==> config.mk <==
export PLATFORM = asap7
export DESIGN_NAME = alu_mc
export DESIGN_NICKNAME = d
export VERILOG_FILES = /design/src/rtl/alu_pkg.sv /design/src/rtl/alu_mc_iter.sv /design/src/rtl/alu_mc.sv
export SDC_FILE = /design/constraint.sdc
export NUM_CORES = 1
export LEC_CHECK = 0
export BUFFER_PORTS_ARGS = -buffer_cell BUFx2_ASAP7_75t_R
export CORE_ASPECT_RATIO = 0.5
export CORE_MARGIN = 3
export CORE_UTILIZATION = 64
export CORNER = WC
export CTS_CLUSTER_SIZE = 30
export DETAILED_ROUTE_END_ITERATION = 7
export GPL_TIMING_DRIVEN = 0
export PLACE_DENSITY_LB_ADDON = 0.12
export SYNTH_ARGS = -nofsm -noshare
export SYNTH_HDL_FRONTEND = slang
export SYNTH_SLANG_ARGS = --single-unit
==> constraint.sdc <==
# times in ps, capacitances in fF
create_clock -name clk -period 1200 [get_ports clk]
set_input_delay 180 -clock clk [delete_from_list [all_inputs] [get_ports clk]]
set_output_delay 180 -clock clk [all_outputs]
set_load 0.5 [all_outputs]
==> src/rtl/alu_pkg.sv <==
// Shared encodings for the multi-cycle ALU.
// Holds the op codes, the FSM states and the long-op classifier.
package alu_pkg;

    localparam logic [3:0] ALU_ADD  = 4'b0000;
    localparam logic [3:0] ALU_SUB  = 4'b0001;
    localparam logic [3:0] ALU_AND  = 4'b0010;
    localparam logic [3:0] ALU_OR   = 4'b0011;
    localparam logic [3:0] ALU_XOR  = 4'b0100;
    localparam logic [3:0] ALU_SLT  = 4'b0101;
    localparam logic [3:0] ALU_SLTU = 4'b0110;
    localparam logic [3:0] ALU_SLL  = 4'b0111;
    localparam logic [3:0] ALU_SRL  = 4'b1000;
    localparam logic [3:0] ALU_SRA  = 4'b1001;
    localparam logic [3:0] ALU_MUL  = 4'b1010;
    localparam logic [3:0] ALU_DIVU = 4'b1100;
    localparam logic [3:0] ALU_REMU = 4'b1101;

    typedef enum logic [3:0] {
        OP_ADD  = ALU_ADD,
        OP_SUB  = ALU_SUB,
        OP_AND  = ALU_AND,
        OP_OR   = ALU_OR,
        OP_XOR  = ALU_XOR,
        OP_SLT  = ALU_SLT,
        OP_SLTU = ALU_SLTU,
        OP_SLL  = ALU_SLL,
        OP_SRL  = ALU_SRL,
        OP_SRA  = ALU_SRA,
        OP_MUL  = ALU_MUL,
        OP_DIVU = ALU_DIVU,
        OP_REMU = ALU_REMU
    } alu_op_t;

    typedef enum logic [1:0] {
        S_IDLE,
        S_BUSY,
        S_DONE
    } state_t;

    function automatic logic is_long(input logic [3:0] op);
        return (op == ALU_MUL) || (op == ALU_DIVU) || (op == ALU_REMU);
    endfunction

endpackage

==> src/rtl/alu_mc_iter.sv <==
// Iterative datapath: shift-add multiply and restoring unsigned divide.
// One step per cycle; done flags the final step, result is its outcome.
module alu_mc_iter
    import alu_pkg::*;
#(
    parameter int WIDTH = 32,
    parameter int CNT_W = $clog2(WIDTH) + 1
) (
    input  logic             clk,
    input  logic             rst,
    input  logic             start,
    input  logic [3:0]       op,
    input  logic [WIDTH-1:0] a,
    input  logic [WIDTH-1:0] b,
    output logic             done,
    output logic [WIDTH-1:0] result
);

    logic             running;
    logic             is_mul;
    logic             want_rem;
    logic [CNT_W-1:0] cnt;
    logic [WIDTH-1:0] acc, mcand, mplier;
    logic [WIDTH-1:0] rem, quo, dvsr;

    logic [WIDTH:0]   trial;
    logic [WIDTH:0]   diff;
    logic             fits;
    logic [WIDTH-1:0] acc_n, rem_n, quo_n;

    // A zero divisor always "fits", giving all-ones quotient and
    // leaving the dividend shifted wholly into the remainder.
    always_comb begin
        trial = {rem, quo[WIDTH-1]};
        diff  = trial - {1'b0, dvsr};
        fits  = trial >= {1'b0, dvsr};
        acc_n = mplier[0] ? acc + mcand : acc;
        rem_n = fits ? diff[WIDTH-1:0] : trial[WIDTH-1:0];
        quo_n = {quo[WIDTH-2:0], fits};
    end

    assign done   = running && (cnt == CNT_W'(WIDTH - 1));
    assign result = is_mul ? acc_n : (want_rem ? rem_n : quo_n);

    always_ff @(posedge clk) begin
        if (rst) begin
            running  <= 1'b0;
            is_mul   <= 1'b0;
            want_rem <= 1'b0;
            cnt      <= '0;
            acc      <= '0;
            mcand    <= '0;
            mplier   <= '0;
            rem      <= '0;
            quo      <= '0;
            dvsr     <= '0;
        end else if (start) begin
            running  <= 1'b1;
            is_mul   <= (op == ALU_MUL);
            want_rem <= (op == ALU_REMU);
            cnt      <= '0;
            acc      <= '0;
            mcand    <= a;
            mplier   <= b;
            rem      <= '0;
            quo      <= a;
            dvsr     <= b;
        end else if (running) begin
            acc    <= acc_n;
            mcand  <= mcand << 1;
            mplier <= mplier >> 1;
            rem    <= rem_n;
            quo    <= quo_n;
            cnt    <= cnt + CNT_W'(1);
            if (done)
                running <= 1'b0;
        end
    end

endmodule

==> src/rtl/alu_mc.sv <==
// Multi-cycle ALU for the execute stage with valid/ready on both sides.
// Short ops finish in one cycle; MUL/DIVU/REMU run in alu_mc_iter.
module alu_mc
    import alu_pkg::*;
#(
    parameter int WIDTH = 32,
    parameter int CNT_W = $clog2(WIDTH) + 1
) (
    input  logic             clk,
    input  logic             rst,
    input  logic             in_valid,
    output logic             in_ready,
    input  logic [WIDTH-1:0] ALUop1,
    input  logic [WIDTH-1:0] ALUop2,
    input  logic [3:0]       ALUctrl,
    output logic             out_valid,
    input  logic             out_ready,
    output logic [WIDTH-1:0] ALUout,
    output logic             EQ,
    output logic             busy
);

    localparam int SH_W = $clog2(WIDTH);

    state_t           state;
    logic             accept;
    logic [SH_W-1:0]  sh;
    logic [WIDTH-1:0] single;
    logic             iter_done;
    logic [WIDTH-1:0] iter_result;

    assign sh        = ALUop2[SH_W-1:0];
    assign in_ready  = (state == S_IDLE) || ((state == S_DONE) && out_ready);
    assign accept    = in_valid && in_ready;
    assign out_valid = (state == S_DONE);
    assign busy      = (state == S_BUSY);

    always_comb begin
        single = '0;
        case (ALUctrl)
            ALU_ADD:  single = ALUop1 + ALUop2;
            ALU_SUB:  single = ALUop1 - ALUop2;
            ALU_AND:  single = ALUop1 & ALUop2;
            ALU_OR:   single = ALUop1 | ALUop2;
            ALU_XOR:  single = ALUop1 ^ ALUop2;
            ALU_SLT:  single = {{(WIDTH-1){1'b0}}, $signed(ALUop1) < $signed(ALUop2)};
            ALU_SLTU: single = {{(WIDTH-1){1'b0}}, ALUop1 < ALUop2};
            ALU_SLL:  single = ALUop1 << sh;
            ALU_SRL:  single = ALUop1 >> sh;
            ALU_SRA:  single = WIDTH'($signed(ALUop1) >>> sh);
            default:  single = '0;
        endcase
    end

    alu_mc_iter #(
        .WIDTH(WIDTH),
        .CNT_W(CNT_W)
    ) u_iter (
        .clk   (clk),
        .rst   (rst),
        .start (accept && is_long(ALUctrl)),
        .op    (ALUctrl),
        .a     (ALUop1),
        .b     (ALUop2),
        .done  (iter_done),
        .result(iter_result)
    );

    // DONE with out_ready behaves like IDLE, so both share one arm.
    always_ff @(posedge clk) begin
        if (rst) begin
            state  <= S_IDLE;
            ALUout <= '0;
            EQ     <= 1'b0;
        end else begin
            unique case (state)
                S_IDLE, S_DONE: begin
                    if (accept) begin
                        EQ <= (ALUop1 == ALUop2);
                        if (is_long(ALUctrl)) begin
                            state <= S_BUSY;
                        end else begin
                            ALUout <= single;
                            state  <= S_DONE;
                        end
                    end else if (out_ready) begin
                        state <= S_IDLE;
                    end
                end
                S_BUSY: begin
                    if (iter_done) begin
                        ALUout <= iter_result;
                        state  <= S_DONE;
                    end
                end
                default: state <= S_IDLE;
            endcase
        end
    end

endmodule
==> results.md, run 1 <==
* Residual DRC: 0
* unique cell type count in the Yosys netlist: 50
* area of the core: 625.5 um2
* Final Total Pwr: 742.8 uW
* fraction of registers with async set/reset: 0
* max-capacitance violation count: 0
* number of placed cells counting well taps: 3863
* average wire length per cell after detail routing: 3.596 um
* Worst Setup Path Type: in -> reg
* most prevalent standard cell on the critical path: OR3x1_ASAP7_75t_R
* required time of the critical path: 1309 ps
* final wirelength: 13.97 mm
* fraction of the yosys area taken by sequential cells: 0.1690
* count of hold buffers inserted by post-cts repair: 0
* floorplan row count: 65
* Final Critical Period: 1028 ps
* Die W: 41.67 um
* number of endpoints failing setup at the final stage: 0
* share of the clock period used by the worst path after layout: 0.8568
* total global-route track usage: 0.1594
* DR pass1 iterations: 5
* mean cell area of the mapped netlist: 0.1123 um2
* Final HPWL DP: 11.40 mm
* via count of the first global-routing pass: 31220
* # Post-CTS Setup Buffers: 0
* fraction of synthesized cell area taken by the top area cell type: 0.1690
* remaining global-route overflow: 0
* cell breakdown of the critical path: BUFx2, BUFx6f, INVx1, AND2x2, OA211x2, OR3x1, AO31x2, AOI221x1, OA21x2, NOR2x1, OA211x2, NOR2x1, MAJx2, FAx1, AO32x1, AO21x1, OR3x1, AO21x1, OR3x1, AND4x1
* Synth Warn #: 1
* starting utilization of the core area: 0.6509
* Num CTS Buffers: 15
* power per cell area: 1757 nW/um2
* pin count of the biggest net entering global routing: 23
* y dimension of the die: 23.84 um
* vias per inst: 9.502
* share of post-route cells with drive strength above 1: 0.4980
* vias after detailed routing: 36920
* unrepaired setup endpoints after global routing: false
* area of the die: 993.2 um2
* clock tree skew after final layout: 13.72 ps
* residual antenna-violating net count after detailed routing: 0
* wire length of the first global-routing pass: 19.44 mm
* final hold vios: 0
* Max Clk Rate: 0.9726 GHz
* number of antenna diodes: 0
* ys flop type: DFFHQNx1_ASAP7_75t_R
* H-tree Lvls: 1
* area grow syn2layout: 3.814%
* Yosys reg bits: 236
* clock tree from TritonCTS: built
* I/O pin count: 108
* final weighted congestion in routability-driven placement: 0.7167
* Arr. time, crit path: 1137 ps
* Max transition margin: 0.5324
* M3 wire length: 6.137 mm
* leak pwr: 5685 nW
* cell taking the most area after synthesis: DFFHQNx1_ASAP7_75t_R
* area of the mapped netlist: 407.1 um2
* syn_nets: 3703
* wl on M2: 4.100 mm
* result of the run: finished, final reports clean
* filler-free cell count of the finished design: 3886
* post-synthesis cell count: 3626
* kind of end point of the critical path: flip-flop
* maximum fanout encountered on the critical timing path: 10
* measured slew at the worst slew-check pin: 149.6 ps
* max-slew violation count: 0
* type of origin of the critical path: input port
* Clk Latency, worst-skew pair: 123 ps
* CP max-delay cell: FAx1_ASAP7_75t_R
* post-cts resize count: 0
* clock slew at the register clock pins of the worst setup and hold paths: 23 ps
* clock sink total: 236
* HP Class: reg -> reg
* # nets final: 3794
* Crit path largest cell delay: 78 ps
* setup tns final: 0 ps
* quantity of I/O buffers inserted on ports: 74
* most area-consuming cells after synthesis: DFFHQNx1_ASAP7_75t_R (17%), OA211x2_ASAP7_75t_R (9.0%), AND2x2_ASAP7_75t_R (7.0%)
* clock tree root buffer cell: BUFx8_ASAP7_75t_R
* Routed M4 length: 2.838 mm
* worst vdd ir: 0.001007 V
* DRC violation total after the first TritonRoute iteration: 1056
* maximum buffer depth of the clock tree: 3
-- per-stage QoR --
stage / setup slack, ps / instance area [um2] / hold slack (ps) / util
2_1_floorplan: 251.4 / 407.1 / 74.30 / -
3_3_place_gp: 90.04 / 417.3 / 78.07 / 0.6672
3_5_place_dp: 83.28 / 417.3 / 78.01 / 0.6672
4_1_cts: 200.0 / 422.7 / 78.16 / 0.6758
5_1_grt: 174.9 / 422.7 / 83.61 / 0.6758
6_report: 171.8 / 422.7 / 79.35 / 0.6758
-- cell families after synthesis --
kind of cell	share of synthesized area
adder cells (fa/ha/maj)	0.02023
XOR/XNOR	0.09837
AND/OR/NAND/NOR	0.2654
flip-flops	0.1690
AO/OA/AOI/OAI	0.3509
buffers and inverters	0.09601
-- state kept, by name (all words and copies together) (netlist names) --
signal,count
u_iter.mcand,32
EQ,1
u_iter.is_mul,1
u_iter.acc,32
u_iter.quo,32
u_iter.running,1
state,2
u_iter.want_rem,1
ALUout,32
u_iter.dvsr,32
u_iter.rem,32
u_iter.cnt,6
u_iter.mplier,32
-- report_power, final --
group | switching [mW] | internal, mW
clock network | 0.0663 | 0.0710
logic | 0.199 | 0.192
registers | 0.00858 | 0.200
total | 0.274 | 0.463
-- layer usage --
metal,up-vias,track usage,part of all wire
M1,12790,-,-
M2,19300,0.3370,0.29
M3,4120,0.3052,0.44
M4,663,0.08124,0.20
M5,53,0.05331,0.059
M6,2,0.002601,0.0049
M7,-,0,0.000072
-- critical path, delay by kind of cell --
kind	cells	cell delay (ps)
adders and majority gates	2	117
and+or+nand+nor	7	298
buffers and inverters	3	124
AOI/OAI and AO/OA	8	410
-- Yosys cell counts, drive strengths merged (10+ instances only) --
cell type  count
OAI21         88
AND4          32
OAI22         12
DFFHQN       236
AND2         329
OA22          35
OA21         252
OR3          128
AO221         49
OR4           34
NAND2        284
AO22          22
AOI211        30
AO32          35
OA211        315
XNOR2        191
AO21         305
AOI21         57
OR2          134
INV          270
MAJ           55
XOR2          57
AND3          87
BUF          353
AO211         10
NOR2         152
-- path summary, 6_finish.rpt --
| kind | startpoint | end | slack [ps] | cells after the start |
|---|---|---|---|---|
| setup / recovery | ALUop2[1] | ALUout[31]$_SDFFE_PP0P_ | 172 | 20 |
| hold / removal | ALUout[29]$_SDFFE_PP0P_ | ALUout[29]$_SDFFE_PP0P_ | 79 | 1 |
| setup reg to reg | u_iter.dvsr[0]$_SDFFE_PP0P_ | ALUout[26]$_SDFFE_PP0P_ | 428 | 14 |
| hold reg to reg | ALUout[29]$_SDFFE_PP0P_ | ALUout[29]$_SDFFE_PP0P_ | 79 | 1 |
-- area by class of cell --
type | instances | area, um2
Multi-Input combinational cell | 2767 | 299.2
Timing Repair Buffer | 74 | 5.395
Sequential cell | 236 | 68.82
Clock inverter | 2 | 0.1750
Fill cell | 3665 | 202.8
Tap cell | 163 | 4.753
Buffer | 353 | 27.13
Clock buffer | 21 | 5.205
Inverter | 270 | 11.96
-- layout by cell type, fill, tap and decap left out, types with 30 or more instances in the layout --
cell type	count
MAJx2_ASAP7_75t_R	55
DFFHQNx1_ASAP7_75t_R	236
OR3x1_ASAP7_75t_R	128
INVx1_ASAP7_75t_R	261
AO21x1_ASAP7_75t_R	303
OA211x2_ASAP7_75t_R	315
AND2x2_ASAP7_75t_R	324
BUFx2_ASAP7_75t_R	386
NOR2x1_ASAP7_75t_R	151
OA22x2_ASAP7_75t_R	35
OA21x2_ASAP7_75t_R	252
NAND2x1_ASAP7_75t_R	284
OR4x1_ASAP7_75t_R	34
XNOR2x2_ASAP7_75t_R	172
AOI21x1_ASAP7_75t_R	57
XOR2x2_ASAP7_75t_R	57
OR2x2_ASAP7_75t_R	134
AND3x1_ASAP7_75t_R	87
OAI21x1_ASAP7_75t_R	88
BUFx3_ASAP7_75t_R	32
AO32x1_ASAP7_75t_R	35
AND4x1_ASAP7_75t_R	32
AOI211x1_ASAP7_75t_R	30
AO221x1_ASAP7_75t_R	49
Note: power is estimated with default switching activity, not from simulation.
==> run 2, diff against run 1 <==
- ABC_CLOCK_PERIOD_IN_PS: unset -> 1200
- CORE_UTILIZATION: 64 -> 40
- SYNTH_HIERARCHICAL: unset -> 1
- SYNTH_MINIMUM_KEEP_SIZE: unset -> 0
==> run 2 against run 1 <==
  * Clock power increased by 45%
  * Highest routed layer is now M6
  * Critical endpoint is now ALUout[26]$_SDFFE_PP0P_
  * Setup slack improved by 150 ps
  * Power increased by 17%
==> results.md, run 2 <==
* highest metal layer used by the detailed router: M6, was M7
* commonest cells after routing, fill and taps aside: AO21x1_ASAP7_75t_R (370), BUFx2_ASAP7_75t_R (357), AND2x2_ASAP7_75t_R (352), OA21x2_ASAP7_75t_R (314), NAND2x1_ASAP7_75t_R (252), was BUFx2_ASAP7_75t_R (386), AND2x2_ASAP7_75t_R (324), OA211x2_ASAP7_75t_R (315), AO21x1_ASAP7_75t_R (303), NAND2x1_ASAP7_75t_R (284)
* area of the mapped netlist: 421.6 um2, was 407.1 um2
* DR pass1 iterations: 7, was 5
* dominant combinational cell family by area after synthesis: compound AO/OA/AOI/OAI gates, unchanged
* M3 wire length: 7.777 mm, was 6.137 mm
* share of the clock period used by the worst path after layout: 0.7295, was 0.8568
* result of the run: finished, final reports clean, unchanged
* unique cell type count in the Yosys netlist: 52, was 50
* maximum fanout encountered on the critical timing path: 10, unchanged
* unrepaired setup endpoints after global routing: false, unchanged
* Final HPWL DP: 13.46 mm, was 11.40 mm
* wire length of the first global-routing pass: 22.30 mm, was 19.44 mm
* fraction of registers with async set/reset: 0, unchanged
* area of the die: 1503 um2, was 993.2 um2
* summed area of non-filler cells in the final layout: 444.5 um2, was 422.7 um2
* required time of the critical path: 1284 ps, was 1309 ps
* post-synthesis simple-gate area fraction: 0.2822, was 0.2654
* post-cts resize count: 0, unchanged
* worst setup timing slack at the placement stage: 236.9 ps, was 83.28 ps
* Final Critical Period: 875.4 ps, was 1028 ps
* residual antenna-violating net count after detailed routing: 0, unchanged
* Clk Latency, worst-skew pair: 106 ps, was 123 ps
* vias per inst: 9.594, was 9.502
* fillcell total: 5665, was 3665
* hold wc startpoint: u_iter/cnt[4]$_SDFFE_PP0P_, was ALUout[29]$_SDFFE_PP0P_
* final hold vios: 0, unchanged
* Residual DRC: 0, unchanged
* endpoint of the lowest-slack register-to-register path: ALUout[20]$_SDFFE_PP0P_, was ALUout[26]$_SDFFE_PP0P_
* register area: 68.82 um2, unchanged
* mean cell area of the mapped netlist: 0.1137 um2, was 0.1123 um2
* type of origin of the critical path: input port, unchanged
* fraction of the yosys area taken by sequential cells: 0.1632, was 0.1690
* measured slew at the worst slew-check pin: 184.1 ps, was 149.6 ps
* final critical-path setup slack: 324.6 ps, was 171.8 ps
* fraction of synthesized cell area taken by the top area cell type: 0.1632, was 0.1690
* I/O pin count: 108, unchanged
* max-capacitance violation count: 0, unchanged
* total global-route track usage: 0.1239, was 0.1594
* area fraction in compound gates after synthesis: 0.3515, was 0.3509
* share of post-route cells with drive strength above 1: 0.4629, was 0.4980
* Synth Warn #: 33, was 1
* R2R depth: 16, was 14
* clock slew at the register clock pins of the worst setup and hold paths: 21 ps, was 23 ps
* Arr. time, crit path: 959 ps, was 1137 ps
* Max Clk Rate: 1.142 GHz, was 0.9726 GHz
* number of antenna diodes: 0, unchanged
* cell taking the most area after synthesis: DFFHQNx1_ASAP7_75t_R, unchanged
* leading post-synthesis cells by instance count: AO21x1_ASAP7_75t_R (370), AND2x2_ASAP7_75t_R (352), OA21x2_ASAP7_75t_R (314), was AND2x2_ASAP7_75t_R (324), OA211x2_ASAP7_75t_R (315), BUFx2_ASAP7_75t_R (309)
* xor-xnor portion of the synthesized cell area: 0.09242, was 0.09837
* vias after detailed routing: 38880, was 36920
* Die W: 51.91 um, was 41.67 um
* clock tree root buffer cell: BUFx16f_ASAP7_75t_R, was BUFx8_ASAP7_75t_R
* # Post-CTS Setup Buffers: 0, unchanged
* ys flop type: DFFHQNx1_ASAP7_75t_R, unchanged
* final wirelength: 16.50 mm, was 13.97 mm
* setup tns final: 0 ps, unchanged
* floorplan row count: 84, was 65
* # nets final: 3908, was 3794
* most area-consuming cells after synthesis: DFFHQNx1_ASAP7_75t_R (16%), AO21x1_ASAP7_75t_R (7.7%), OA21x2_ASAP7_75t_R (7.6%), was DFFHQNx1_ASAP7_75t_R (17%), OA211x2_ASAP7_75t_R (9.0%), AND2x2_ASAP7_75t_R (7.0%)
* H-tree Lvls: 1, unchanged
* clock tree from TritonCTS: built, unchanged
* post-synthesis cell count: 3706, was 3626
* Num CTS Buffers: 17, was 15
* starting utilization of the core area: 0.4054, was 0.6509
* Max transition margin: 0.4248, was 0.5324
* HP Class: reg -> reg, unchanged
* max-slew violation count: 0, unchanged
* number of endpoints failing setup at the final stage: 0, unchanged
* footprint of the multi-input gates: 318.6 um2, was 299.2 um2
* worst flop-to-flop path startpoint: u_iter/mcand[0]$_SDFFE_PP0P_, was u_iter.dvsr[0]$_SDFFE_PP0P_
* Yosys reg bits: 236, unchanged
* post-synthesis share of cell area spent on full adders, half adders and majority gates: 0.02964, was 0.02023
* final weighted congestion in routability-driven placement: 0.6773, was 0.7167
* Routed M4 length: 1.884 mm, was 2.838 mm
* kind of end point of the critical path: flip-flop, unchanged
* worst setup path startpoint: ALUop2[0], was ALUop2[1]
* area grow syn2layout: 5.447%, was 3.814%
* leak pwr: 5858 nW, was 5685 nW
* most frequent cell after synthesis: AO21x1_ASAP7_75t_R, was AND2x2_ASAP7_75t_R
* y dimension of the die: 28.96 um, was 23.84 um
* average wire length per cell after detail routing: 4.072 um, was 3.596 um
* clock sink total: 236, unchanged
* most common cell after layout, fill and taps aside: AO21x1_ASAP7_75t_R, was BUFx2_ASAP7_75t_R
* power per cell area: 1951 nW/um2, was 1757 nW/um2
* worst vdd ir: 0.001331 V, was 0.001007 V
* clock tree skew after final layout: 9.985 ps, was 13.72 ps
* pin count of the biggest net entering global routing: 21, was 23
* Hold Path End: u_iter/cnt[4]$_SDFFE_PP0P_, was ALUout[29]$_SDFFE_PP0P_
* DRC violation total after the first TritonRoute iteration: 919, was 1056
* quantity of I/O buffers inserted on ports: 107, was 74
* Worst Setup Path Type: in -> reg, unchanged
* maximum buffer depth of the clock tree: 3, unchanged
* remaining global-route overflow: 0, unchanged
* reg-to-reg slack, setup: 387 ps, was 428 ps
* Hold Path Depth: 1, unchanged
* count of hold buffers inserted by post-cts repair: 0, unchanged
* area of the core: 1040 um2, was 625.5 um2
* syn_nets: 3782, was 3703
* wl on M2: 6.176 mm, was 4.100 mm
* via count of the first global-routing pass: 32370, was 31220
* Post-DP Area: 435.5 um2, was 417.3 um2
run 2: cell types whose count changed after synthesis, moves of 26 or more:
cell | previous run | this run
BUFx2_ASAP7_75t_R | 309 | 247
NAND2x1_ASAP7_75t_R | 284 | 252
AND2x2_ASAP7_75t_R | 324 | 352
NOR2x1_ASAP7_75t_R | 151 | 204
MAJx2_ASAP7_75t_R | 55 | 89
OA21x2_ASAP7_75t_R | 252 | 314
AND3x1_ASAP7_75t_R | 87 | 124
XNOR2x2_ASAP7_75t_R | 172 | 146
OR2x2_ASAP7_75t_R | 134 | 64
OR3x1_ASAP7_75t_R | 128 | 176
OA211x2_ASAP7_75t_R | 315 | 206
INVx1_ASAP7_75t_R | 261 | 216
AO21x1_ASAP7_75t_R | 303 | 370
run 2: routing by layer:
metal / vias up / track usage
M1: 13380 / -
M2: 22040 / 0.2829
M3: 3063 / 0.2533
M4: 397 / 0.03231
M5: 4 / 0.02855
M6: 0 / 0
M7: - / 0
run 2: worst max-delay path by stage:
stage | to | slack [ps] | depth (start not counted)
floorplan | ALUout[20]$_SDFFE_PP0P_ | 387 | 16
global placement | ALUout[20]$_SDFFE_PP0P_ | 233 | 17
detailed placement | ALUout[20]$_SDFFE_PP0P_ | 237 | 17
CTS | ALUout[20]$_SDFFE_PP0P_ | 349 | 17
global route | ALUout[26]$_SDFFE_PP0P_ | 323 | 17
finish | ALUout[26]$_SDFFE_PP0P_ | 325 | 17
run 2: layout make-up:
cell class / count / share of cell area
Buffer: 302 / 0.05461
Clock buffer: 26 / 0.01932
Clock inverter: 2 / 0.0009512
Inverter: 223 / 0.02221
Multi-Input combinational cell: 2945 / 0.7167
Sequential cell: 236 / 0.1548
Tap cell: 211 / 0.01384
Timing Repair Buffer: 107 / 0.01755
run 2: cells by family after synthesis:
logic type / after synthesis
AOI/OAI and AO/OA: 1298
DFF: 236
xor gates and xnor gates: 241
buffers and inverters: 525
adders and majority gates: 93
and+or+nand+nor: 1313
run 2: worst max-delay path, cell delays in order:
cell and delay, ps:
BUFx2_ASAP7_75t_R 34, BUFx6f_ASAP7_75t_R 43, BUFx6f_ASAP7_75t_R 40, BUFx3_ASAP7_75t_R 50
BUFx3_ASAP7_75t_R 56, NAND2x1_ASAP7_75t_R 26, INVx1_ASAP7_75t_R 24, FAx1_ASAP7_75t_R 42
MAJx2_ASAP7_75t_R 59, OA211x2_ASAP7_75t_R 58, OA31x2_ASAP7_75t_R 46, AO221x1_ASAP7_75t_R 69
AO21x1_ASAP7_75t_R 64, AOI21x1_ASAP7_75t_R 39, AO211x2_ASAP7_75t_R 49, AO32x1_ASAP7_75t_R 35
BUFx2_ASAP7_75t_R 27
run 2: metrics by stage:
stage                     utilization  hold WS (ps)  power [mW]  cells
after floorplan                     -         74.90      0.5737   3706
after global placement         0.4188         76.77      0.6644   4024
after detailed placement       0.4188         78.35      0.6645   4024
after CTS                      0.4275         78.79      0.8608   4052
after global routing           0.4275         81.10      0.8854   4052
final                          0.4275         80.38      0.8675   4052
run 2: where the power goes:
part	switching [mW]	total, mW	leakage [nW]	internal [mW]
Clock	0.0732	0.199	194	0.126
Sequential	0.00957	0.210	611	0.200
Combinational	0.242	0.458	5050	0.211
==> run 3, diff against run 2 <==
- ABC_AREA: unset -> 1
- ABC_CLOCK_PERIOD_IN_PS: 1200 -> 784
- clock period: 1200 -> 784 ps (I/O delays scaled with it)
==> run 3 against run 2 <==
  * Sequential power rose by 49%
  * Combinational power rose by 36%
  * Die area rose by 4.2%
  * Clock skew is 1.8 ps higher
  * Register-to-register slack got worse by 340 ps
  * Largest power group unchanged
  * Highest routed layer unchanged
==> results.md, run 3 <==
* share of post-route cells with drive strength above 1: 0.2535, was 0.4629
* measured slew at the worst slew-check pin: 159.4 ps, was 184.1 ps
* total global-route track usage: 0.1190, was 0.1239
* share of the clock period used by the worst path after layout: 0.9406
* starting utilization of the core area: 0.4058, was 0.4054
* count of hold buffers inserted by post-cts repair: 0, unchanged
* H-tree Lvls: 1, unchanged
* remaining global-route overflow: 0, unchanged
* final wirelength: 16.25 mm, was 16.50 mm
* DR pass1 iterations: 6, was 7
* max-capacitance violation count: 0, unchanged
* I/O pin count: 108, unchanged
* area of the core: 1091 um2, was 1040 um2
* Final HPWL DP: 14.05 mm, was 13.46 mm
* average wire length per cell after detail routing: 3.650 um, was 4.072 um
* area grow syn2layout: 5.191%, was 5.447%
* required time of the critical path: 865 ps, was 1284 ps
* leak pwr: 5846 nW, was 5858 nW
* fillcell total: 6025, was 5665
* worst setup path startpoint: u_iter/quo[31]$_SDFFE_PP0P_, was ALUop2[0]
* final hold vios: 0, unchanged
* vias after detailed routing: 37980, was 38880
* Synth Warn #: 33, unchanged
* area of the mapped netlist: 442.7 um2, was 421.6 um2
* post-cts resize count: 0, unchanged
* most common cell after layout, fill and taps aside: NAND2x1_ASAP7_75t_R, was AO21x1_ASAP7_75t_R
* DRC violation total after the first TritonRoute iteration: 582, was 919
* most area-consuming cells after synthesis: DFFHQNx1_ASAP7_75t_R (16%), AOI21x1_ASAP7_75t_R (13%), OAI21x1_ASAP7_75t_R (12%), was DFFHQNx1_ASAP7_75t_R (16%), AO21x1_ASAP7_75t_R (7.7%), OA21x2_ASAP7_75t_R (7.6%)
* kind of end point of the critical path: flip-flop, unchanged
* register area: 68.82 um2, unchanged
* Max transition margin: 0.5018, was 0.4248
* pin count of the biggest net entering global routing: 25, was 21
* area of the die: 1566 um2, was 1503 um2
* number of endpoints failing setup at the final stage: 0, unchanged
* Worst Setup Path Type: reg -> reg, was in -> reg
* Die W: 53.05 um, was 51.91 um
* clock tree from TritonCTS: built, unchanged
* post-synthesis cell count: 4103, was 3706
* maximum fanout encountered on the critical timing path: 4, was 10
* power per cell area: 2648 nW/um2, was 1951 nW/um2
* Max Clk Rate: 1.356 GHz
* unrepaired setup endpoints after global routing: false, unchanged
* leading post-synthesis cells by instance count: NAND2x1_ASAP7_75t_R (523), INVx1_ASAP7_75t_R (501), AOI21x1_ASAP7_75t_R (484), was AO21x1_ASAP7_75t_R (370), AND2x2_ASAP7_75t_R (352), OA21x2_ASAP7_75t_R (314)
* Final Critical Period: 737.4 ps
* worst flop-to-flop path startpoint: u_iter/quo[31]$_SDFFE_PP0P_, was u_iter/mcand[0]$_SDFFE_PP0P_
* mean cell area of the mapped netlist: 0.1079 um2, was 0.1137 um2
* vias per inst: 8.531, was 9.594
* share of the core filled with cells in the final layout: 0.4269, was 0.4275
* clock tree skew after final layout: 11.82 ps, was 9.985 ps
* wire length of the first global-routing pass: 22.15 mm, was 22.30 mm
* endpoint of the lowest-slack register-to-register path: ALUout[20]$_SDFFE_PP0P_, unchanged
* syn_nets: 4179, was 3782
* summed area of non-filler cells in the final layout: 465.7 um2, was 444.5 um2
* # Post-CTS Setup Buffers: 0, unchanged
* Yosys reg bits: 236, unchanged
* result of the run: finished, final reports clean, unchanged
* quantity of I/O buffers inserted on ports: 106, was 107
* Post-Route Hold Slack: 52.96 ps, was 80.38 ps
* number of antenna diodes: 0, unchanged
* setup tns final: 0 ps, unchanged
* fraction of registers with async set/reset: 0, unchanged
* most frequent cell after synthesis: NAND2x1_ASAP7_75t_R, was AO21x1_ASAP7_75t_R
* Post-DP Area: 456.7 um2, was 435.5 um2
* CP Capture Point: ALUout[20]$_SDFFE_PP0P_, was ALUout[26]$_SDFFE_PP0P_
* unique cell type count in the Yosys netlist: 45, was 52
* final weighted congestion in routability-driven placement: 0.6629, was 0.6773
* HP Class: in -> reg, was reg -> reg
* Arr. time, crit path: 818 ps, was 959 ps
* clock tree root buffer cell: BUFx16f_ASAP7_75t_R, unchanged
* reg-to-reg slack, setup: 47 ps, was 387 ps
* maximum buffer depth of the clock tree: 3, unchanged
* fraction of the yosys area taken by sequential cells: 0.1555, was 0.1632
* y dimension of the die: 29.52 um, was 28.96 um
* Clk Latency, worst-skew pair: 107 ps, was 106 ps
* footprint of the multi-input gates: 331.0 um2, was 318.6 um2
* clock slew at the register clock pins of the worst setup and hold paths: 23 ps, was 21 ps
* type of origin of the critical path: flip-flop, was input port
* Hold Path Depth: 3, was 1
* commonest cells after routing, fill and taps aside: NAND2x1_ASAP7_75t_R (523), INVx1_ASAP7_75t_R (501), AOI21x1_ASAP7_75t_R (484), OAI21x1_ASAP7_75t_R (467), NOR2x1_ASAP7_75t_R (428), was AO21x1_ASAP7_75t_R (370), BUFx2_ASAP7_75t_R (357), AND2x2_ASAP7_75t_R (352), OA21x2_ASAP7_75t_R (314), NAND2x1_ASAP7_75t_R (252)
* fraction of synthesized cell area taken by the top area cell type: 0.1555, was 0.1632
* clock sink total: 236, unchanged
* worst vdd ir: 0.001667 V, was 0.001331 V
* # nets final: 4303, was 3908
* Residual DRC: 0, unchanged
* R2R depth: 16, unchanged
* residual antenna-violating net count after detailed routing: 0, unchanged
* Final Total Pwr: 1.233 mW, was 867.5 uW
* cell taking the most area after synthesis: DFFHQNx1_ASAP7_75t_R, unchanged
* via count of the first global-routing pass: 32220, was 32370
* Num CTS Buffers: 16, was 17
* floorplan row count: 86, was 84
* ys flop type: DFFHQNx1_ASAP7_75t_R, unchanged
* max-slew violation count: 0, unchanged
run 3: cell count changes in the layout (fill, tap and decap cells not counted), moves of 80 or more:
| cell | previous run | this run |
|---|---|---|
| NAND2x1_ASAP7_75t_R | 252 | 523 |
| XNOR2x2_ASAP7_75t_R | 146 | 66 |
| NOR2x1_ASAP7_75t_R | 204 | 428 |
| AND3x1_ASAP7_75t_R | 124 | 31 |
| OR3x1_ASAP7_75t_R | 176 | 43 |
| INVx1_ASAP7_75t_R | 216 | 501 |
| AO21x1_ASAP7_75t_R | 370 | 249 |
| AOI21x1_ASAP7_75t_R | 56 | 484 |
| OAI21x1_ASAP7_75t_R | 78 | 467 |
| BUFx2_ASAP7_75t_R | 357 | 271 |
| OA211x2_ASAP7_75t_R | 206 | 7 |
| OA21x2_ASAP7_75t_R | 314 | 203 |
| AND2x2_ASAP7_75t_R | 352 | 216 |
run 3: how the worst min path moves through the flow:
stage                               start                         end  slack, ps
2_1_floorplan  u_iter/cnt[3]$_SDFFE_PP0P_  u_iter/cnt[3]$_SDFFE_PP0P_         76
3_3_place_gp   u_iter/cnt[3]$_SDFFE_PP0P_  u_iter/cnt[3]$_SDFFE_PP0P_         78
3_5_place_dp   u_iter/cnt[3]$_SDFFE_PP0P_  u_iter/cnt[3]$_SDFFE_PP0P_         78
4_1_cts                         out_ready       state[1]$_SDFFE_PP0P_         48
5_1_grt                         out_ready       state[1]$_SDFFE_PP0P_         51
6_report                        out_ready       state[1]$_SDFFE_PP0P_         53
run 3: power by group:
group          internal [mW]  total, mW  switching (mW)
clock network          0.184      0.298           0.114
logic                  0.224      0.622           0.393
registers              0.300      0.313          0.0126
total                  0.708       1.23           0.519
run 3: metal layers:
layer  share of wire  GRT usage  wire, um
M2              0.38     0.2733      6188
M3              0.46     0.2375      7513
M4              0.12    0.03837      1947
M5             0.037    0.02621       597
M6           0.00025          0         4
M7                 0          0         0
run 3: through the flow:
stage / setup slack, ps / cells
final: 46.56 / 4452
after global routing: 27.19 / 4452
after CTS: 54.15 / 4452
after detailed placement: 48.34 / 4425
after global placement: 49.98 / 4425
after floorplan: 169.7 / 4103
run 3: critical path, cell delays in order (launching register included):
cell and delay, ps:
DFFHQNx1_ASAP7_75t_R 118, NAND2x1_ASAP7_75t_R 52, INVx1_ASAP7_75t_R 35, FAx1_ASAP7_75t_R 58, NAND2x1_ASAP7_75t_R 26, AOI21x1_ASAP7_75t_R 41
NAND2x1_ASAP7_75t_R 39, AOI21x1_ASAP7_75t_R 36, NOR2x1_ASAP7_75t_R 38, OAI21x1_ASAP7_75t_R 28, XNOR2x2_ASAP7_75t_R 58, NAND2x1_ASAP7_75t_R 25
AOI21x1_ASAP7_75t_R 33, OAI21x1_ASAP7_75t_R 34, OA21x2_ASAP7_75t_R 43, OAI21x1_ASAP7_75t_R 22, AOI21x1_ASAP7_75t_R 20
run 3: logic make-up after synthesis:
group	synth area share
flops	0.1555
compound gates	0.3909
fa+ha+maj	0.005698
xor+xnor	0.06093
simple gates	0.2903
buf+inv	0.09680
run 3: cell type report:
class                      count  area share
timing repair buffer         106     0.01659
buffer                       222     0.04064
tap                          216     0.01353
multi-input combinational   3111      0.7108
inverter                     534     0.05138
sequential                   236      0.1478
clock buffer                  22     0.01725
clock inverter                 5    0.001973
